## config.mk

```make
export PLATFORM = asap7
export DESIGN_NAME = ddr_wr_rr_scheduler
export DESIGN_NICKNAME = d
export VERILOG_FILES = /design/src/rtl/ddr_wr_rr_scheduler.sv
export SDC_FILE = /design/constraint.sdc
export NUM_CORES = 1
export LEC_CHECK = 0
export BUFFER_PORTS_ARGS = -buffer_cell BUFx2_ASAP7_75t_R
export CAP_MARGIN = 20
export CORE_AREA = 1.2 1.2 26.3 26.5
export CORNER = WC
export CTS_BUF_LIST = BUFx8_ASAP7_75t_R BUFx16f_ASAP7_75t_R
export DETAILED_ROUTE_END_ITERATION = 6
export DIE_AREA = 0 0 27.5 27.7
export PLACE_DENSITY = 0.6
export SLEW_MARGIN = 25
export SYNTH_ARGS = -nofsm -noshare
export SYNTH_HDL_FRONTEND = slang
export SYNTH_SLANG_ARGS = --single-unit
```

## constraint.sdc

```tcl
# times in ps, capacitances in fF
create_clock -name i_axi_aclk -period 680 [get_ports i_axi_aclk]
set_clock_uncertainty 20 [all_clocks]
set_input_delay 0 -clock i_axi_aclk [delete_from_list [all_inputs] [get_ports i_axi_aclk]]
set_output_delay 0 -clock i_axi_aclk [all_outputs]
set_load 1 [all_outputs]
```

## src/rtl/ddr_wr_rr_scheduler.sv

```systemverilog
// Round-robin write scheduler: arbitrates DEVICE_NUM requesters onto a single DDR write core,
// with a timeout that gives up on a grant if the core never goes busy.
//
// state   | meaning
// --------+-----------------------------------------------------------
// ST_IDLE | waiting for DDR controller init done
// ST_ARB  | picking the next eligible requester after last_ptr
// ST_REQ  | o_core_rq asserted, waiting for the core to go busy
// ST_BUSY | core is bursting; grant ends when busy drops
module ddr_wr_rr_scheduler #(
   parameter int MEM_DQ_WIDTH    = 16,
   parameter int CTRL_ADDR_WIDTH = 28,
   parameter int BURST_LENGTH    = 8,
   parameter int DEVICE_NUM      = 4,
   parameter int TIMEOUT         = 256,
   localparam int DW = MEM_DQ_WIDTH * BURST_LENGTH,
   localparam int IW = $clog2(DEVICE_NUM)
) (
   input  logic                                  i_axi_aclk,
   input  logic                                  i_rstn,
   input  logic                                  i_init_ack,
   input  logic [DEVICE_NUM-1:0]                 i_req,
   input  logic [DEVICE_NUM-1:0]                 i_ready,
   input  logic [DEVICE_NUM*CTRL_ADDR_WIDTH-1:0] i_addr,
   input  logic [DEVICE_NUM*DW-1:0]              i_wdata,
   output logic                                  o_core_rq,
   output logic [CTRL_ADDR_WIDTH-1:0]            o_core_addr,
   output logic [DW-1:0]                         o_core_wdata,
   input  logic                                  i_core_busy,
   output logic [DEVICE_NUM-1:0]                 o_sel,
   output logic [IW-1:0]                         o_grant_idx,
   output logic                                  o_done,
   output logic                                  o_timeout
);

   localparam int CW = (TIMEOUT > 1) ? $clog2(TIMEOUT) : 1;

   typedef enum logic [1:0] {
      ST_IDLE = 2'd0,
      ST_ARB  = 2'd1,
      ST_REQ  = 2'd2,
      ST_BUSY = 2'd3
   } state_t;

   state_t                     state_q, state_d;
   logic [IW-1:0]              last_ptr_q, last_ptr_d;
   logic [CW-1:0]              cnt_q, cnt_d;
   logic [DEVICE_NUM-1:0]      sel_q, sel_d;
   logic [IW-1:0]              grant_idx_q, grant_idx_d;
   logic [CTRL_ADDR_WIDTH-1:0] core_addr_q, core_addr_d;
   logic                       done_q, done_d;
   logic                       timeout_q, timeout_d;

   logic [DEVICE_NUM-1:0]      eligible;
   logic [IW-1:0]              win_idx;
   logic                       win_found;

   logic [CTRL_ADDR_WIDTH-1:0] addr_arr  [DEVICE_NUM];
   logic [DW-1:0]              wdata_arr [DEVICE_NUM];

   for (genvar k = 0; k < DEVICE_NUM; k++) begin : g_slice
      assign addr_arr[k]  = i_addr[k*CTRL_ADDR_WIDTH +: CTRL_ADDR_WIDTH];
      assign wdata_arr[k] = i_wdata[k*DW +: DW];
   end

   assign eligible = i_req & i_ready;

   // Upward search starting one past the last winner, wrapping at DEVICE_NUM.
   always_comb begin
      win_idx   = '0;
      win_found = 1'b0;
      for (int i = 1; i <= DEVICE_NUM; i++) begin
         if (!win_found && eligible[(int'(last_ptr_q) + i) % DEVICE_NUM]) begin
            win_found = 1'b1;
            win_idx   = IW'((int'(last_ptr_q) + i) % DEVICE_NUM);
         end
      end
   end

   always_comb begin
      state_d     = state_q;
      last_ptr_d  = last_ptr_q;
      cnt_d       = cnt_q;
      sel_d       = sel_q;
      grant_idx_d = grant_idx_q;
      core_addr_d = core_addr_q;
      done_d      = 1'b0;
      timeout_d   = 1'b0;
      case (state_q)
         ST_IDLE: begin
            if (i_init_ack) state_d = ST_ARB;
         end
         ST_ARB: begin
            if (win_found) begin
               state_d     = ST_REQ;
               sel_d       = {{(DEVICE_NUM-1){1'b0}}, 1'b1} << win_idx;
               grant_idx_d = win_idx;
               core_addr_d = addr_arr[win_idx];
               cnt_d       = '0;
            end
         end
         ST_REQ: begin
            if (i_core_busy) begin
               state_d = ST_BUSY;
            end else if (cnt_q == CW'(TIMEOUT - 1)) begin
               state_d    = ST_ARB;
               timeout_d  = 1'b1;
               last_ptr_d = grant_idx_q;
               sel_d      = '0;
            end else begin
               cnt_d = cnt_q + 1'b1;
            end
         end
         ST_BUSY: begin
            if (!i_core_busy) begin
               state_d    = ST_ARB;
               done_d     = 1'b1;
               last_ptr_d = grant_idx_q;
               sel_d      = '0;
            end
         end
         default: state_d = ST_IDLE;
      endcase
   end

   always_ff @(posedge i_axi_aclk or negedge i_rstn) begin
      if (!i_rstn) begin
         state_q     <= ST_IDLE;
         last_ptr_q  <= IW'(DEVICE_NUM - 1);
         cnt_q       <= '0;
         sel_q       <= '0;
         grant_idx_q <= '0;
         core_addr_q <= '0;
         done_q      <= 1'b0;
         timeout_q   <= 1'b0;
      end else begin
         state_q     <= state_d;
         last_ptr_q  <= last_ptr_d;
         cnt_q       <= cnt_d;
         sel_q       <= sel_d;
         grant_idx_q <= grant_idx_d;
         core_addr_q <= core_addr_d;
         done_q      <= done_d;
         timeout_q   <= timeout_d;
      end
   end

   assign o_core_rq    = (state_q == ST_REQ);
   assign o_core_addr  = core_addr_q;
   assign o_sel        = sel_q;
   assign o_grant_idx  = grant_idx_q;
   assign o_done       = done_q;
   assign o_timeout    = timeout_q;
   assign o_core_wdata = (sel_q != '0) ? wdata_arr[grant_idx_q] : '0;

endmodule

```

==> reports/qor.txt, run 1 <==
Most common cell in the netlist = AND2x2
Kind of end point of the critical path = output pin
Final setup TNS = 0 ps
Status = finished, final reports clean
Total number of vias = 16400
Fraction of final layout cells sized beyond drive strength 1 = 73.2%
Synthesized cell area = 146 sq um
Overall routed net length = 7040 um
Fin. max-slew vios = 0
Number of H-tree levels = 2
Class of the most critical setup path = reg2out
TritonCTS buffer count = 5
Clock-pin slew of the registers on the worst-case setup and hold paths = 25 ps
Largest area contributor in the synthesized netlist = AND2x2
Final worst path period need = 616 ps
Post-route antenna net violation count = 0
Critical Path AT = 596 ps
Global-route wire length before repair = 9780 um
Pin slew with the least headroom to its limit = 213 ps
DR vias/cell = 6.96
Worst setup slack before clock tree synthesis = 170 ps
Area fraction of the dominant cell type after synthesis = 17.4%
Count of unique library cells instantiated by Yosys = 26
Final critical-path setup slack = 63.8 ps
Number of global-route vias before repair = 15400
Final setup violation count = 0
Instance area at placement = 195 sq um
Leak Pwr = 2.51 uW
Critical path required time = 660 ps
Initial drt markers = 372
Final design instance area without fill = 203 sq um
Synthesized instance count = 1477
Final-report hold violation count = 0
Placer's final routability congestion estimate = 0.709
Residual DRC = 0
WL per Instance = 3.00 um
Depth of the worst register-to-register path = 7
Yosys warning total = 1
DPL Wire Length = 5920 um
Die Y = 27.7 um
Clock Path Buffers = 2
Peak ir drop on the vdd network = 2.13 mV
Die Area = 762 sq um
Remaining global-route overflow = 0
Slew HR = 33.5%
Timing-limited maximum frequency = 1620 MHz
Period utilisation layout = 90.6%
First-pass detailed-route iteration total = 4
Clock latency of the later-clocked register in the worst-skew pair = 70 ps
Startpoint type of the worst setup path = flop
TritonCTS clock tree = done
Fin nets = 2801
Total I/O pin count = 801
Pin count of the biggest net entering global routing = 117
Total inserted antenna cells = 0
# fillers = 3058
Max cap viols = 0
Register bit total from synthesis = 48
Count of buffers inserted at the top-level ports = 800
Post-Synthesis Mean Instance Area = 0.0989 sq um
Root Buffer Master = BUFx8
Share of synthesized area occupied by flip-flops and latches = 12.5%
Die Span X = 27.5 um
Primary flip-flop cell chosen by synthesis mapping = DFFASRHQNx1
Number of placement rows = 93
Power Density = 7020 nW/um^2
Peak fanout along the critical path = 62
Clock Sink Count = 48
Core outline area = 629 sq um
Number of resized instances in the post-cts repair step = 0
Setup repair after global routing missed its margin = false
Cells taking the most area after synthesis = AND2x2 17%, AO21x1 16%, BUFx2 13%, OA211x2 13%, DFFASRHQNx1 12%
Total routing usage reported by global routing = 10.5%
Worst slack on hold paths = 14.9 ps
Area growth from synthesis to layout = 38.8%
Worst hold path class = in2async
Top post-synthesis cells by count = 290 x AND2x2, 264 x BUFx2, 259 x AO21x1, 188 x OR2x2, 159 x OA211x2
Starting Density = 23.2%
Fraction of registers with async set or reset after synthesis = 100%
worst max-delay path, stage by stage (launching register included):
cell	delay, ps
DFFASRHQNx1	130
BUFx6f	46
BUFx16f	34
BUFx16f	57
AND2x2	52
AO21x1	32
OR2x2	34
OA211x2	58
BUFx2	35
metal layers:
metal / wire length [um] / GRT usage [%] / part of all wire (%) / vias up
M1: - / - / - / 6149
M2: 2200 / 20.1 / 31 / 8231
M3: 2900 / 18.7 / 41 / 1517
M4: 1150 / 6.70 / 16 / 462
M5: 793 / 6.71 / 11 / 6
M6: 0 / 0 / 0 / 0
M7: 0 / 0 / 0 / -
layout by cell type, fill, tap and decap left out, types with 8 or more instances in the layout:
cell type,Yosys,layout
TIEHIx1,1,48
DFFASRHQNx1,48,48
NAND2x1,35,35
BUFx3,4,8
OA211x2,159,159
NOR2x1,31,31
OA31x2,28,28
INVx1,101,99
AOI22x1,29,29
OR2x2,188,188
BUFx2,264,878
AO21x1,259,259
AND2x2,290,290
layout make-up:
type                            instances  area [sq um]  area share (%)
Multi-Input combinational cell       1059           104            51.2
Sequential cell                        48          18.2            8.97
Tap cell                              186          5.42            2.67
Tie cell                               48          2.10            1.03
Timing Repair Buffer                  902          67.8            33.4
Clock inverter                          1        0.0729          0.0359
Inverter                              101          4.51            2.22
Clock buffer                            5         0.875           0.431
through the flow:
step                total power (uW)  utilization (%)  instances
floorplan                       1140                -       1524
global placement                1350             31.0       2271
detailed placement              1360             31.0       2271
CTS                             1410             32.0       2344
global route                    1490             32.2       2350
finish                          1420             32.2       2350
repair_timing:
| item | 4_1_cts | 5_1_grt |
|---|---|---|
| hold buffers | 67 | 0 |
| setup endpoints to repair | 0 | 0 |
| hold endpoints to repair | 45 | 0 |
| setup buffers | 0 | 0 |
worst paths after layout:
check,start,to,slack [ps]
min in group i_axi_aclk,i_addr[27],o_core_addr[27]$_DFFE_PN0P_,17
worst min register to register,cnt_q[7]$_DFFE_PN0P_,cnt_q[7]$_DFFE_PN0P_,67
worst max-delay path,o_grant_idx[0]$_DFFE_PN0P_,o_core_wdata[81],64
worst min-delay path,i_rstn,o_core_addr[22]$_DFFE_PN0P_,15
worst max register to register,last_ptr_q[0]$_DFFE_PN1P_,o_core_addr[3]$_DFFE_PN0P_,145
max in group asynchronous,i_rstn,last_ptr_q[0]$_DFFE_PN1P_,561
state kept, by name (all words and copies together), names as in the netlist:
register,count
o_grant_idx,2
o_core_addr,28
o_done,1
last_ptr_q,2
o_timeout,1
cnt_q,8
state_q,2
o_sel,4
kinds of logic after synthesis:
logic type / after synthesis / synth area share, %
DFF: 48 / 12.5
AOI/OAI and AO/OA: 502 / 37.6
buffers and inverters: 369 / 16.4
other: 1 / 0.0299
and+or+nand+nor: 557 / 33.5
power breakdown:
part           leakage (uW)  switching, uW  internal, uW
registers             0.115           14.9           104
logic                  2.37            563           697
clock network        0.0176           21.5          20.1
total                  2.51            599           822
Power figures use the tool's default switching activity.
==> run 2, diff against run 1 <==
==> constraint.sdc (replaced) <==
# times in ps, capacitances in fF
create_clock -name i_axi_aclk -period 700 [get_ports i_axi_aclk]
set_clock_uncertainty 20 [all_clocks]
set_input_delay 0 -clock i_axi_aclk [delete_from_list [all_inputs] [get_ports i_axi_aclk]]
set_output_delay 0 -clock i_axi_aclk [all_outputs]
set_load 10 [all_outputs]
==> run 2 against run 1 <==
Flip-flop and latch count unchanged. Global-route usage about the same. Die area unchanged. Via count down 0.22%. First-iteration DRC count down 16%. Count of clock-buffer cells in the layout up 1. Sequential power about the same. Power up 39%. Clock power up 11%. Sequential share of layout area about the same. Utilization down 0.17 points.
==> reports/qor.txt, run 2 (same netlist as run 1, synthesis figures left out) <==
Final setup TNS = 0 ps (unchanged)
Leak Pwr = 2.48 uW (-1.1%)
Starting Density = 23.2% (unchanged)
Clock latency of the later-clocked register in the worst-skew pair = 71 ps (about the same)
Area growth from synthesis to layout = 38.1%
Clock Path Buffers = 2 (unchanged)
Period utilisation layout = 90.8%
TritonCTS buffer count = 5 (unchanged)
Critical path required time = 680 ps (+20 ps)
Peak ir drop on the vdd network = 3.79 mV (+78%)
Number of placement rows = 93 (unchanged)
Initial drt markers = 311 (-16%)
Residual DRC = 0 (unchanged)
Hold Crit Endpoint = o_core_addr[4]$_DFFE_PN0P_
Final setup violation count = 0 (unchanged)
# fillers = 3084 (+0.85%)
Fin nets = 2797 (-0.14%)
Fraction of final layout cells sized beyond drive strength 1 = 73.1% (about the same)
Remaining global-route overflow = 0 (unchanged)
Power Density = 9780 nW/um^2 (+39%)
Post-route antenna net violation count = 0 (unchanged)
Total number of vias = 16300 (-0.22%)
Register-to-Register Setup Slack = 161 ps (+16 ps)
Total I/O pin count = 801 (unchanged)
Slew HR = 21.3% (-12 points)
Number of H-tree levels = 2 (unchanged)
Stages on worst setup path = 6 (-2)
Critical Path AT = 616 ps (+19 ps)
Class of the most critical setup path = reg2out
Pin count of the biggest net entering global routing = 92 (-21%)
Kind of end point of the critical path = output pin
Clock-pin slew of the registers on the worst-case setup and hold paths = 27 ps (+2 ps)
Die Y = 27.7 um (unchanged)
Setup repair after global routing missed its margin = false
Max stage delay on crit path = 138 ps (+8 ps)
Root Buffer Master = BUFx8
Final core utilization = 32.1% (-0.17 points)
Critical register-to-register path endpoint = o_core_addr[5]$_DFFE_PN0P_
Hold Crit Start = i_addr[32]
Worst reg2reg startpoint = last_ptr_q[1]$_DFFE_PN1P_
Highest-count cells in the layout ignoring fill and taps = 882 x BUFx2, 290 x AND2x2, 259 x AO21x1, 188 x OR2x2, 159 x OA211x2
DPL Wire Length = 5980 um (+1.0%)
Final design instance area without fill = 202 sq um (-0.52%)
DR vias/cell = 6.95 (-0.13%)
Max reg flops = 28 (unchanged)
Depth of the worst register-to-register path = 7 (unchanged)
First-pass detailed-route iteration total = 4 (unchanged)
Final-report hold violation count = 0 (unchanged)
Total inserted antenna cells = 0 (unchanged)
Max cap viols = 0 (unchanged)
Number of instances on the worst hold path = 5
Final worst path period need = 636 ps
Cell type group with the largest total delay on the critical path = buffers and inverters
TritonCTS clock tree = done
Buf+Inv Stages, Crit Path = 2 (-2)
Instance area at placement = 195 sq um (about the same)
Most common cell after layout, fill and taps aside = BUFx2
Storage element area = 18.2 sq um (unchanged)
Startpoint type of the worst setup path = flop
Cell with the biggest individual delay on the critical path = DFFASRHQNx1
Global-route wire length before repair = 9800 um (+0.18%)
Setup fix buffers added after clock tree synthesis = 0 (unchanged)
Worst hold path class = in2reg
Fin. max-slew vios = 0 (unchanged)
Overall routed net length = 7070 um (+0.34%)
Timing-limited maximum frequency = 1570 MHz
Clock Sink Count = 48 (unchanged)
Die Span X = 27.5 um (unchanged)
Area occupied by multi-input gates = 104 sq um (unchanged)
Number of global-route vias before repair = 15500 (+0.12%)
Status = finished, final reports clean
Peak fanout along the critical path = 91 (+47%)
Placer's final routability congestion estimate = 0.708 (about the same)
Total routing usage reported by global routing = 10.5% (-0.023 points)
Die Area = 762 sq um (unchanged)
Crit path cell chain = BUFx5, AND2x2, AO21x1, OR2x2, OA211x2, BUFx2
Count of buffers inserted at the top-level ports = 800 (unchanged)
Pin slew with the least headroom to its limit = 252 ps (+39.0 ps)
WL per Instance = 3.01 um (+0.43%)
Core outline area = 629 sq um (unchanged)
[run 2: cell count changes in the layout (fill, tap and decap cells not counted), sizes merged]
cell	before	now
BUF	907	904
INV	102	103
[run 2: tightest hold or removal path, stage by stage]
cell     delay [ps]
BUFx2            23
INVx1            10
OR2x2            26
AOI22x1          17
OA31x2           37
[run 2: metal layers]
| metal | wire [um] | global-route usage, % |
|---|---|---|
| M5 | 746 | 6.24 |
| M2 | 2100 | 18.8 |
| M6 | 2 | 0 |
| M7 | 0 | 0 |
| M4 | 1160 | 7.03 |
| M3 | 3060 | 19.9 |
[run 2: report_power, final]
group	switching [uW]	leakage, uW	internal, uW
sequential	14.8	0.115	101
combinational	1130	2.34	674
clock	22.4	0.0226	24.0
[run 2: how the worst max path moves through the flow]
stage / to / from / slack [ps]
3_5_place_dp: o_core_wdata[45] / o_grant_idx[0]$_DFFE_PN0P_ / 167
5_1_grt: o_core_wdata[45] / o_grant_idx[0]$_DFFE_PN0P_ / 52
6_report: o_core_wdata[32] / o_grant_idx[0]$_DFFE_PN0P_ / 64
3_3_place_gp: o_core_wdata[35] / o_grant_idx[0]$_DFFE_PN0P_ / 173
2_1_floorplan: cnt_q[1]$_DFFE_PN0P_ / cnt_q[0]$_DFFE_PN0P_ / 193
4_1_cts: o_core_wdata[45] / o_grant_idx[0]$_DFFE_PN0P_ / 83
[run 2: timing repair]
| action | CTS | global route |
|---|---|---|
| hold endpoints to repair | 58 | 0 |
| hold buffers | 67 | 0 |
| gates resized for setup | 0 | 0 |
[run 2: per-stage QoR]
stage / hold slack (ps) / setup WS, ps / std cells / power [uW]
final: 0.958 / 64.4 / 2348 / 1970
after floorplan: -62.8 / 193 / 1524 / 1710
after global routing: 1.58 / 51.5 / 2348 / 2030
after CTS: 0.487 / 82.7 / 2346 / 1970
after detailed placement: 21.2 / 167 / 2271 / 1910
after global placement: 20.4 / 173 / 2271 / 1910
[run 2: layout make-up]
cell class                 instances  area share (%)
tie                               48            1.04
timing repair buffer             898            32.9
multi-input combinational       1059            51.5
sequential                        48            9.02
tap                              186            2.69
clock inverter                     2          0.0867
inverter                         101            2.23
clock buffer                       6           0.520
==> run 3, diff against run 2 <==
Settings changed: ABC_AREA from default to 1, CORE_AREA 1.2 1.2 26.3 26.5 to 1.2 1.2 26.1 26.3, DIE_AREA 0 0 27.5 27.7 to 0 0 27.3 27.5.
==> run 3 against run 2 <==
First-iteration DRC count decreased by 23%. Worst setup slack got worse by 45 ps. Non-clock buffer count increased by 123. Via count increased by 3.6%. Utilization increased by 3.0 points. Flip-flop and latch count unchanged. Wire length increased by 0.41%. Synthesized cell count decreased by 14%. Die area decreased by 1.4%. Critical path type is now reg2reg. Largest cell class unchanged.
==> reports/qor.txt, run 3 <==
Most common cell after layout, fill and taps aside = BUFx2
TritonCTS buffer count = 5 (unchanged)
Storage element area = 18.2 sq um (unchanged)
Final design instance area without fill = 216 sq um (+7.1%)
Worst reg2reg startpoint = last_ptr_q[0]$_DFFE_PN1P_
Critical path required time = 724 ps (+44 ps)
Remaining global-route overflow = 0 (unchanged)
Slew HR = 29.6% (+8.3 points)
Worst hold path class = in2async
Fraction of registers with async set or reset after synthesis = 100% (unchanged)
Core outline area = 617 sq um (-1.9%)
Cell with the most instances on the worst path = AOI21x1
Most common cell in the netlist = OAI21x1
Number of H-tree levels = 2 (unchanged)
Peak fanout along the critical path = 25 (-73%)
Clock Path Buffers = 2 (unchanged)
Highest-count cells in the layout ignoring fill and taps = 988 x BUFx2, 318 x OAI21x1, 268 x OA21x2, 221 x AOI21x1
Fraction of final layout cells sized beyond drive strength 1 = 59.8% (-13 points)
Area growth from synthesis to layout = 50.2%
Root Buffer Master = BUFx8
# fillers = 2978 (-3.4%)
DPL Wire Length = 5990 um (+0.11%)
Starting Density = 23.3% (+0.10 points)
M4 Routed Length = 1090 um (-6.0%)
Total I/O pin count = 801 (unchanged)
Critical Path AT = 704 ps (+88 ps)
Simple-gate share of the synthesized area = 12.1% (-21 points)
Max cap viols = 0 (unchanged)
Overall routed net length = 7090 um (+0.41%)
Critical register-to-register path endpoint = o_core_addr[20]$_DFFE_PN0P_
Post-Synthesis Mean Instance Area = 0.114 sq um (+15%)
Pin slew with the least headroom to its limit = 225 ps (-26.5 ps)
Synthesized instance count = 1265 (-14%)
First-pass detailed-route iteration total = 3 (-1)
Period utilisation layout = 97.2% (+6.4 points)
Count of buffers inserted at the top-level ports = 800 (unchanged)
Crit path cell chain = BUFx3, INVx2, AOI21x1, NOR2x1, NOR2x2, NAND2x1, OAI21x1, OAI21x1, BUFx10, NAND2x1, AOI21x1, BUFx2, NOR2x1, AOI21x1, BUFx2
Setup repair after global routing missed its margin = false
Timing-limited maximum frequency = 1470 MHz (-6.6%)
Area fraction of the dominant cell type after synthesis = 25.8% (+8.4 points)
Residual DRC = 0 (unchanged)
Startpoint type of the worst setup path = flop
Final worst path period need = 680 ps (+44.6 ps)
Clock-pin slew of the registers on the worst-case setup and hold paths = 30 ps (+3 ps)
Final-report hold violation count = 0 (unchanged)
Instance area at placement = 202 sq um (+3.7%)
Global-route wire length before repair = 9990 um (+2.0%)
Register bit total from synthesis = 48 (unchanged)
Area occupied by multi-input gates = 110 sq um (+5.4%)
Largest area contributor in the synthesized netlist = OAI21x1
Class of the most critical setup path = reg2reg
Adder-cell area share of the yosys netlist = 0% (unchanged)
Die Y = 27.5 um (-0.72%)
Routed wire length on M3 = 3050 um (about the same)
Depth of the worst register-to-register path = 15 (+8)
Max stage delay on crit path = 89 ps (-49 ps)
DR vias/cell = 7.06 (+1.5%)
Synthesized cell area = 144 sq um (-1.5%)
Count of unique library cells instantiated by Yosys = 32 (+23%)
TritonCTS clock tree = done
Total number of vias = 16900 (+3.6%)
Total routing usage reported by global routing = 10.7% (+0.26 points)
Kind of end point of the critical path = flop
Post-route antenna net violation count = 0 (unchanged)
Top post-synthesis cells by count = 318 x OAI21x1, 268 x OA21x2, 221 x AOI21x1, 105 x BUFx2, 78 x INVx1
Die Span X = 27.3 um (-0.73%)
Cell with the biggest individual delay on the critical path = DFFASRHQNx1
WL per Instance = 2.96 um (-1.6%)
Final setup violation count = 0 (unchanged)
Fin. max-slew vios = 0 (unchanged)
Final setup TNS = 0 ps (unchanged)
Primary flip-flop cell chosen by synthesis mapping = DFFASRHQNx1
Total inserted antenna cells = 0 (unchanged)
Compound-cell area share of the yosys netlist = 63.7% (+26 points)
Clock Sink Count = 48 (unchanged)
Initial drt markers = 238 (-23%)
Xor/xnor share of the synthesized area = 0.334% (+0.33 points)
Yosys warning total = 1 (unchanged)
Cells taking the most area after synthesis = OAI21x1 26%, OA21x2 19%, AOI21x1 18%, DFFASRHQNx1 13%, BUFx2 5.3%
Status = finished, final reports clean
Largest family of logic cells by synthesized area = compound AO/OA/AOI/OAI gates
Number of placement rows = 92 (-1.1%)
Share of synthesized area occupied by flip-flops and latches = 12.6% (+0.19 points)
Fin nets = 2848 (+1.8%)
Placer's final routability congestion estimate = 0.651 (-8.1%)
Register-to-Register Setup Slack = 20 ps (-141 ps)
Number of global-route vias before repair = 16200 (+4.6%)
Die Area = 751 sq um (-1.4%)
M2 routed wirelength after detailed routing = 2120 um (+0.76%)
Clock latency of the later-clocked register in the worst-skew pair = 72 ps (+2 ps)
Pin count of the biggest net entering global routing = 86 (-6.5%)
Max reg flops = 28 (unchanged)
==> run 3: cell families (layout without fill, tap and decap cells) <==
group,count (synthesis),in the layout
buf+inv,211,1112
other cells,1,48
simple gates,181,181
flops,48,48
xor+xnor,3,3
compound gates,821,821
==> run 3: repair_timing <==
| item | CTS | global route |
|---|---|---|
| hold buffers | 173 | 0 |
| gates resized for setup | 0 | 2 |
| endpoints found under the hold margin | 59 | 0 |
| endpoints found under the setup margin | 0 | 27 |
| setup buffers | 0 | 2 |
==> run 3: routing by layer <==
layer	part of all wire, %	GRT usage (%)	vias to the layer above
M7	0	0	-
M6	0	0	2
M5	12	7.16	4
M4	15	5.82	478
M3	43	20.0	1477
M2	30	20.2	8683
M1	-	-	6279
==> run 3: cell type report <==
cell class	count	area share, %
Multi-Input combinational cell	1005	50.7
Sequential cell	48	8.42
Tie cell	48	0.971
Inverter	83	1.76
Clock inverter	3	0.128
Timing Repair Buffer	1021	35.2
Tap cell	184	2.48
Clock buffer	5	0.405
==> run 3: per-stage QoR <==
step	std cells	worst slack, ps	hold WS (ps)	util (%)
2_1_floorplan	1312	169	-62.8	-
5_1_grt	2397	0.266	1.63	35.0
6_report	2397	19.8	1.46	35.0
3_5_place_dp	2214	51.1	16.1	32.8
3_3_place_gp	2214	63.5	16.9	32.8
4_1_cts	2395	2.75	0.729	35.0
==> run 3: worst max-delay path by stage <==
stage                              startpoint                          end  slack, ps  cells past startpoint
global placement    last_ptr_q[0]$_DFFE_PN1P_  o_core_addr[16]$_DFFE_PN0P_         63                     12
global route        last_ptr_q[0]$_DFFE_PN1P_  o_core_addr[20]$_DFFE_PN0P_        0.3                     14
CTS                 last_ptr_q[0]$_DFFE_PN1P_  o_core_addr[20]$_DFFE_PN0P_          3                     14
finish              last_ptr_q[0]$_DFFE_PN1P_  o_core_addr[20]$_DFFE_PN0P_         20                     15
floorplan           last_ptr_q[0]$_DFFE_PN1P_         o_sel[2]$_DFFE_PN0P_        169                     10
detailed placement  last_ptr_q[0]$_DFFE_PN1P_  o_core_addr[16]$_DFFE_PN0P_         51                     12
==> run 3: worst max-delay path: cells and delay by family, from the launching register on <==
kind | cells | cell delay (ps)
buffers and inverters | 5 | 241
AOI/OAI and AO/OA | 5 | 145
and+or+nand+nor | 5 | 135
DFF | 1 | 89
Power of run 3 is not shown: default switching activity piles up to over one toggle a cycle in this logic, so the estimate is an artifact.
